File: src/rtl/mc_pkg.sv
// ---------------------------------------------------------------------------
// mc_pkg
// Shared definitions for the two-port memory arbiter:
//   state_t            arbiter FSM state encoding (IDLE / OWN0 / OWN1)
//   PORT0 / PORT1      port index constants used for winner and last-served
//   MAX_BURST_DEFAULT  default burst limit under contention
//   cntWidth()         width of a counter able to hold 0 .. maxBurst-1
// ---------------------------------------------------------------------------
package mc_pkg;

    typedef enum logic [1:0] {
        IDLE = 2'd0,
        OWN0 = 2'd1,
        OWN1 = 2'd2
    } state_t;

    localparam logic PORT0 = 1'b0;
    localparam logic PORT1 = 1'b1;

    localparam int MAX_BURST_DEFAULT = 4;

    function automatic int cntWidth(input int maxBurst);
        return (maxBurst > 1) ? $clog2(maxBurst) : 1;
    endfunction

endpackage

File: src/rtl/mem_arbiter_arb_pick.sv
// ---------------------------------------------------------------------------
// arb_pick
// Winner selection for the arbiter's IDLE state.
// Configuration macro: ARB_ROUND_ROBIN_EN
//   defined   -> simultaneous requests go to the port that was not last served
//   undefined -> simultaneous requests always go to port 0
// Ports:
//   i_req0, i_req1  request lines of port 0 / port 1
//   i_last          last-served port index (PORT0 / PORT1)
//   o_win           selected port index; only meaningful when a request is up
// ---------------------------------------------------------------------------
module arb_pick
    import mc_pkg::*;
(
    input  logic i_req0,
    input  logic i_req1,
    input  logic i_last,
    output logic o_win
);

`ifndef ARB_ROUND_ROBIN_EN
    // Last-served only matters for round-robin; keep it visibly consumed.
    logic w_unusedLast;
    assign w_unusedLast = i_last;
`endif

    always_comb begin
        o_win = PORT0;
        if (i_req0 && i_req1) begin
`ifdef ARB_ROUND_ROBIN_EN
            o_win = (i_last == PORT0) ? PORT1 : PORT0;
`else
            o_win = PORT0;
`endif
        end else if (i_req1) begin
            o_win = PORT1;
        end
    end

endmodule

File: src/rtl/mem_arbiter.sv
// ---------------------------------------------------------------------------
// mem_arbiter
// Two-port arbiter in front of a single-port memory with combinational read.
// Port 0 is the core, port 1 the loader/DMA. A port that owns the memory is
// served every cycle it requests; under contention ownership rotates after
// MAX_BURST grants.
// Configuration macro: ARB_ROUND_ROBIN_EN (see arb_pick).
// Ports:
//   clk, rst (async, active-low)
//   req0/1, we0/1, addr0/1, wdata0/1   per-port request (held until gnt)
//   gnt0/1                             access performed this cycle
//   rdata0/1, rvalid0/1                registered read data, one-cycle valid
//   mem_a, mem_wd, mem_we, mem_rd      shared memory interface
// ---------------------------------------------------------------------------
module mem_arbiter
    import mc_pkg::*;
#(
    parameter int MAX_BURST = MAX_BURST_DEFAULT,
    parameter int AW        = 32,
    parameter int DW        = 32
) (
    input  logic          clk,
    input  logic          rst,
    input  logic          req0,
    input  logic          req1,
    input  logic          we0,
    input  logic          we1,
    input  logic [AW-1:0] addr0,
    input  logic [AW-1:0] addr1,
    input  logic [DW-1:0] wdata0,
    input  logic [DW-1:0] wdata1,
    output logic          gnt0,
    output logic          gnt1,
    output logic [DW-1:0] rdata0,
    output logic [DW-1:0] rdata1,
    output logic          rvalid0,
    output logic          rvalid1,
    output logic [AW-1:0] mem_a,
    output logic [DW-1:0] mem_wd,
    output logic          mem_we,
    input  logic [DW-1:0] mem_rd
);

    localparam int            CW        = cntWidth(MAX_BURST);
    localparam logic [CW-1:0] LAST_BEAT = CW'(MAX_BURST - 1);

    state_t        r_state;
    state_t        w_nextState;
    logic [CW-1:0] r_cnt;
    logic [CW-1:0] w_nextCnt;
    logic          r_last;
    logic          w_nextLast;
    logic          w_win;

    arb_pick u_pick (
        .i_req0 (req0),
        .i_req1 (req1),
        .i_last (r_last),
        .o_win  (w_win)
    );

    // State register together with burst counter and last-served pointer.
    always_ff @(posedge clk or negedge rst) begin
        if (!rst) begin
            r_state <= IDLE;
            r_cnt   <= '0;
            r_last  <= PORT1;
        end else begin
            r_state <= w_nextState;
            r_cnt   <= w_nextCnt;
            r_last  <= w_nextLast;
        end
    end

    // Next-state logic. In OWNX a high reqX is a grant, so reaching the last
    // beat with reqX high is the "limit reached on a grant" condition. When
    // the other port is idle the owner simply restarts its count and stays.
    always_comb begin
        w_nextState = r_state;
        w_nextCnt   = r_cnt;
        w_nextLast  = r_last;
        case (r_state)
            IDLE: begin
                if (req0 || req1) begin
                    w_nextState = (w_win == PORT1) ? OWN1 : OWN0;
                end
            end
            OWN0: begin
                if (!req0 || (r_cnt == LAST_BEAT)) begin
                    if (req1) begin
                        w_nextState = OWN1;
                    end else if (req0) begin
                        w_nextCnt = '0;
                    end else begin
                        w_nextState = IDLE;
                    end
                end else begin
                    w_nextCnt = r_cnt + 1'b1;
                end
            end
            OWN1: begin
                if (!req1 || (r_cnt == LAST_BEAT)) begin
                    if (req0) begin
                        w_nextState = OWN0;
                    end else if (req1) begin
                        w_nextCnt = '0;
                    end else begin
                        w_nextState = IDLE;
                    end
                end else begin
                    w_nextCnt = r_cnt + 1'b1;
                end
            end
            default: begin
                w_nextState = IDLE;
            end
        endcase

        if (w_nextState != r_state) begin
            w_nextCnt = '0;
            if (w_nextState == OWN0) begin
                w_nextLast = PORT0;
            end else if (w_nextState == OWN1) begin
                w_nextLast = PORT1;
            end
        end
    end

    // Grants and memory mux; everything follows the state register, so an
    // asynchronous reset drops a write in flight immediately.
    always_comb begin
        gnt0   = (r_state == OWN0) && req0;
        gnt1   = (r_state == OWN1) && req1;
        mem_a  = '0;
        mem_wd = '0;
        mem_we = 1'b0;
        if (gnt0) begin
            mem_a  = addr0;
            mem_wd = wdata0;
            mem_we = we0;
        end else if (gnt1) begin
            mem_a  = addr1;
            mem_wd = wdata1;
            mem_we = we1;
        end
    end

    // Read return path: capture at the end of the grant cycle, valid next cycle.
    always_ff @(posedge clk or negedge rst) begin
        if (!rst) begin
            rdata0  <= '0;
            rdata1  <= '0;
            rvalid0 <= 1'b0;
            rvalid1 <= 1'b0;
        end else begin
            rvalid0 <= gnt0 && !we0;
            rvalid1 <= gnt1 && !we1;
            if (gnt0 && !we0) begin
                rdata0 <= mem_rd;
            end
            if (gnt1 && !we1) begin
                rdata1 <= mem_rd;
            end
        end
    end

endmodule

File: config.mk
export PLATFORM = asap7
export DESIGN_NAME = mem_arbiter
export DESIGN_NICKNAME = d
export VERILOG_FILES = /design/src/rtl/mc_pkg.sv /design/src/rtl/mem_arbiter_arb_pick.sv /design/src/rtl/mem_arbiter.sv
export SDC_FILE = /design/constraint.sdc
export NUM_CORES = 1
export LEC_CHECK = 0
export BUFFER_PORTS_ARGS = -buffer_cell BUFx2_ASAP7_75t_R
export CORE_MARGIN = 2
export CORE_UTILIZATION = 41
export CORNER = TC
export CTS_CLUSTER_DIAMETER = 30
export CTS_CLUSTER_SIZE = 40
export DETAILED_ROUTE_END_ITERATION = 16
export PLACE_DENSITY = 0.78
export SLEW_MARGIN = 5
export SYNTH_ARGS = -nofsm -noshare
export SYNTH_HDL_FRONTEND = slang
export SYNTH_SLANG_ARGS = --single-unit
File: constraint.sdc
# times in ps, capacitances in fF
create_clock -name clk -period 210 [get_ports clk]
set_input_delay 21 -clock clk [delete_from_list [all_inputs] [get_ports clk]]
set_output_delay 21 -clock clk [all_outputs]
set_load 1 [all_outputs]
==> impl_metrics.ini <==
[setup_path]
critPathCapture = mem_wd[11]
path_class = flop to output port
required_ps = 189
worst_r2r_endpoint = rdata1[31]$_DFFE_PN0P_
r2r_cells = 7
crit_arrival_ps = 264
start_kind = flop
regToRegSetupSlack_ps = -29
critPathCaptureType = output port
critPathMaxFanout = 31
reg2reg_from = r_state[1]$_DFF_PN0_
critical_path.startpoint = r_state[0]$_DFF_PN0_

[routing]
num_vias = 6994
vias_per_cell = 7.17
wire_per_inst_um = 2.61
drc = 0
routed_wirelength_um = 2550
wl_m3_um = 1130
antenna_left = 0
drtIter0Drc = 200
wl_m4_um = 463
first_pass_iters = 4
wl_m2_um = 796

[sta]
fin_skew_ps = 3.56
drv_slew = 0
post-route-period-util_pct = 135
tightest_slew_ps = 163
setup_slack_ps = -74.5
finalSetupViolCount = 132
max_freq_ghz = 3.51
finalHoldViolCount = 0
max-slew-margin-rel_pct = 48.9
rsz0062_at_grt = true
finalCriticalPeriod_ps = 285

[placed_design]
dp.cells = 908
pre_cts_ws_ps = -17.5
placed_cell_area_um2 = 88.9
place.gp.congestion = 0.622
hpwlAfterDp_um = 1900
numPortBuffers = 298

[global_routing]
grt_pass1_wl_um = 3680
grt_use_m2_pct = 22.3
m4_usage_pct = 6.22
grt-busiest-layer = M2
gr-total-overflow = 0
use_m3_pct = 21.0
grt_max_degree = 71
grt_usage_pct = 10.9
first_global_vias = 6278

[die]
chipHeight_um = 16.4
dieArea_um2 = 268
die_w_um = 16.4
initial_utilization_pct = 42.0
ios = 299
design.core.area_um2 = 150
num_rows = 45

[finish]
nets = 1048
design_area_um2 = 97.5
drive_above_1_share_pct = 58.4
diodes = 0
fill_cells = 751
post_layout_nonfiller_instances = 976
ff_latch_area_um2 = 26.5
multi_input_area_um2 = 29.2
area_growth_pct = 55.2

[status]
violations = negative setup slack
outcome = finished, violations left

[logic_synthesis]
syn_inst = 478
ys_types = 26
ys_seq_area_share_pct = 42.2
avgSynthCellArea_um2 = 0.131
synth_area_leaders = DFFASRHQNx1 42%, AO32x1 12%, AND2x2 9.3%
synth_area_um2 = 62.8
synth_top_cell_area_share_pct = 42.2
ys_ff_latch = 70
synth_top_area_cell = DFFASRHQNx1
ys.warnings.count = 1

[job]
drv_cap = 0

[clocking]
cts.path.max_buffers = 2
cts_max_level = 3
cts_root_buf = BUFx4
cts_tree = built
cts_buffers = 9
clkTransAtPathRegs_ps = 25
clk_latency_ps = 62
clock_sinks = 70

[power_and_ir_drop]
p_per_area_nw_per_um2 = 14500
ir_drop_mv = 4.55
total_power_mw = 1.42
p_leak_nw = 80.6

[worst_hold_path]
min_path_type = primary input to async pin
[per-layer routing]
| layer | vias to the layer above | part of all wire (%) |
|---|---|---|
| M7 | - | 0 |
| M6 | 0 | 0 |
| M5 | 0 | 6.2 |
| M4 | 152 | 18 |
| M3 | 832 | 44 |
| M2 | 3548 | 31 |
| M1 | 2462 | - |
[critical path: stages, from the launching register on]
cell	delay, ps
DFFASRHQNx1	66
INVx2	23
BUFx12f	28
AND2x2	27
AO32x1	31
BUFx2	21
[worst min path at each step]
stage / from / endpoint / slack, ps
detailed placement: req0 / r_state[1]$_DFF_PN0_ / 50
global route: mem_rd[19] / rdata1[19]$_DFFE_PN0P_ / 4
CTS: mem_rd[16] / rdata1[16]$_DFFE_PN0P_ / 6
finish: rst / rdata1[26]$_DFFE_PN0P_ / 1
floorplan: rst / r_cnt[0]$_DFFE_PN0P_ / -0.2
global placement: req0 / r_state[1]$_DFF_PN0_ / 50
[cell usage in the layout, fill, tap and decap left out, drive strengths merged]
master	Yosys	final
BUF	54	384
NAND2	1	1
AO22	1	1
INV	75	80
AND2	69	69
DFFASRHQN	70	70
NOR2	1	1
OR4	33	33
AO32	65	65
AND5	2	2
TIEHI	1	70
XOR2	1	1
AND3	2	6
AOI221	1	1
OA21	37	37
AND4	30	30
AO21	33	33
OR5	2	2
[cells in the mapped netlist]
| master | count |
|---|---|
| AND2x2 | 67 |
| TIEHIx1 | 1 |
| AND3x1 | 1 |
| AO21x1 | 23 |
| INVx3 | 1 |
| OR4x1 | 33 |
| AND3x4 | 1 |
| BUFx3 | 4 |
| OA21x2 | 37 |
| NOR2x1 | 1 |
| AOI221x1 | 1 |
| BUFx6f | 2 |
| OR5x1 | 2 |
| AND2x4 | 2 |
| AND5x1 | 2 |
| DFFASRHQNx1 | 70 |
| AO22x1 | 1 |
| INVx1 | 71 |
| XOR2x2 | 1 |
| BUFx2 | 40 |
| BUFx4f | 8 |
| AO32x1 | 65 |
| NAND2x1 | 1 |
| AND4x1 | 30 |
| AO21x2 | 10 |
| INVx2 | 3 |
[power breakdown]
part           total [mW]  internal [mW]  switching, mW
clock               0.251          0.104          0.147
combinational       0.643          0.348          0.295
sequential          0.524          0.490         0.0336
[flip-flops by register name (all words and copies together) (netlist names)]
register and cells:
r_cnt 2, r_state 2, rdata0 32, rdata1 32, rvalid0 1, rvalid1 1
[kinds of logic (layout without fill, tap and decap cells)]
kind of cell / count (synthesis) / in the layout / share of synthesized area (%)
flops: 70 / 70 / 42.2
xor+xnor: 1 / 1 / 0.255
buf+inv: 129 / 464 / 12.5
other cells: 1 / 70 / 0.0696
simple gates: 140 / 144 / 21.5
compound gates: 137 / 137 / 23.4
[through the flow]
stage                     util, %  TNS, ps  hold WS [ps]
after CTS                    64.5    -5788          6.06
final                        65.2    -6004          1.50
after global routing         65.2    -6832          3.62
after floorplan                 -        0        -0.163
after global placement       59.5     -859          50.0
after detailed placement     59.5    -1214          50.1
[timing repair]
item	CTS	global route
endpoints found under the setup margin	132	133
hold buffers	35	0
gates cloned	8	3
setup buffers	7	1
endpoints found under the hold margin	102	0
resized for setup	49	22
pin swaps	6	31
[cell type report]
type                            count  share of cell area [%]
Clock buffer                       10                    1.12
Clock inverter                      5                   0.434
Inverter                           75                    3.44
Multi-Input combinational cell    282                    29.9
Sequential cell                    70                    27.2
Tap cell                           90                    2.69
Tie cell                           70                    3.14
Timing Repair Buffer              374                    32.0
No activity file was read; power rests on OpenSTA's default activity.
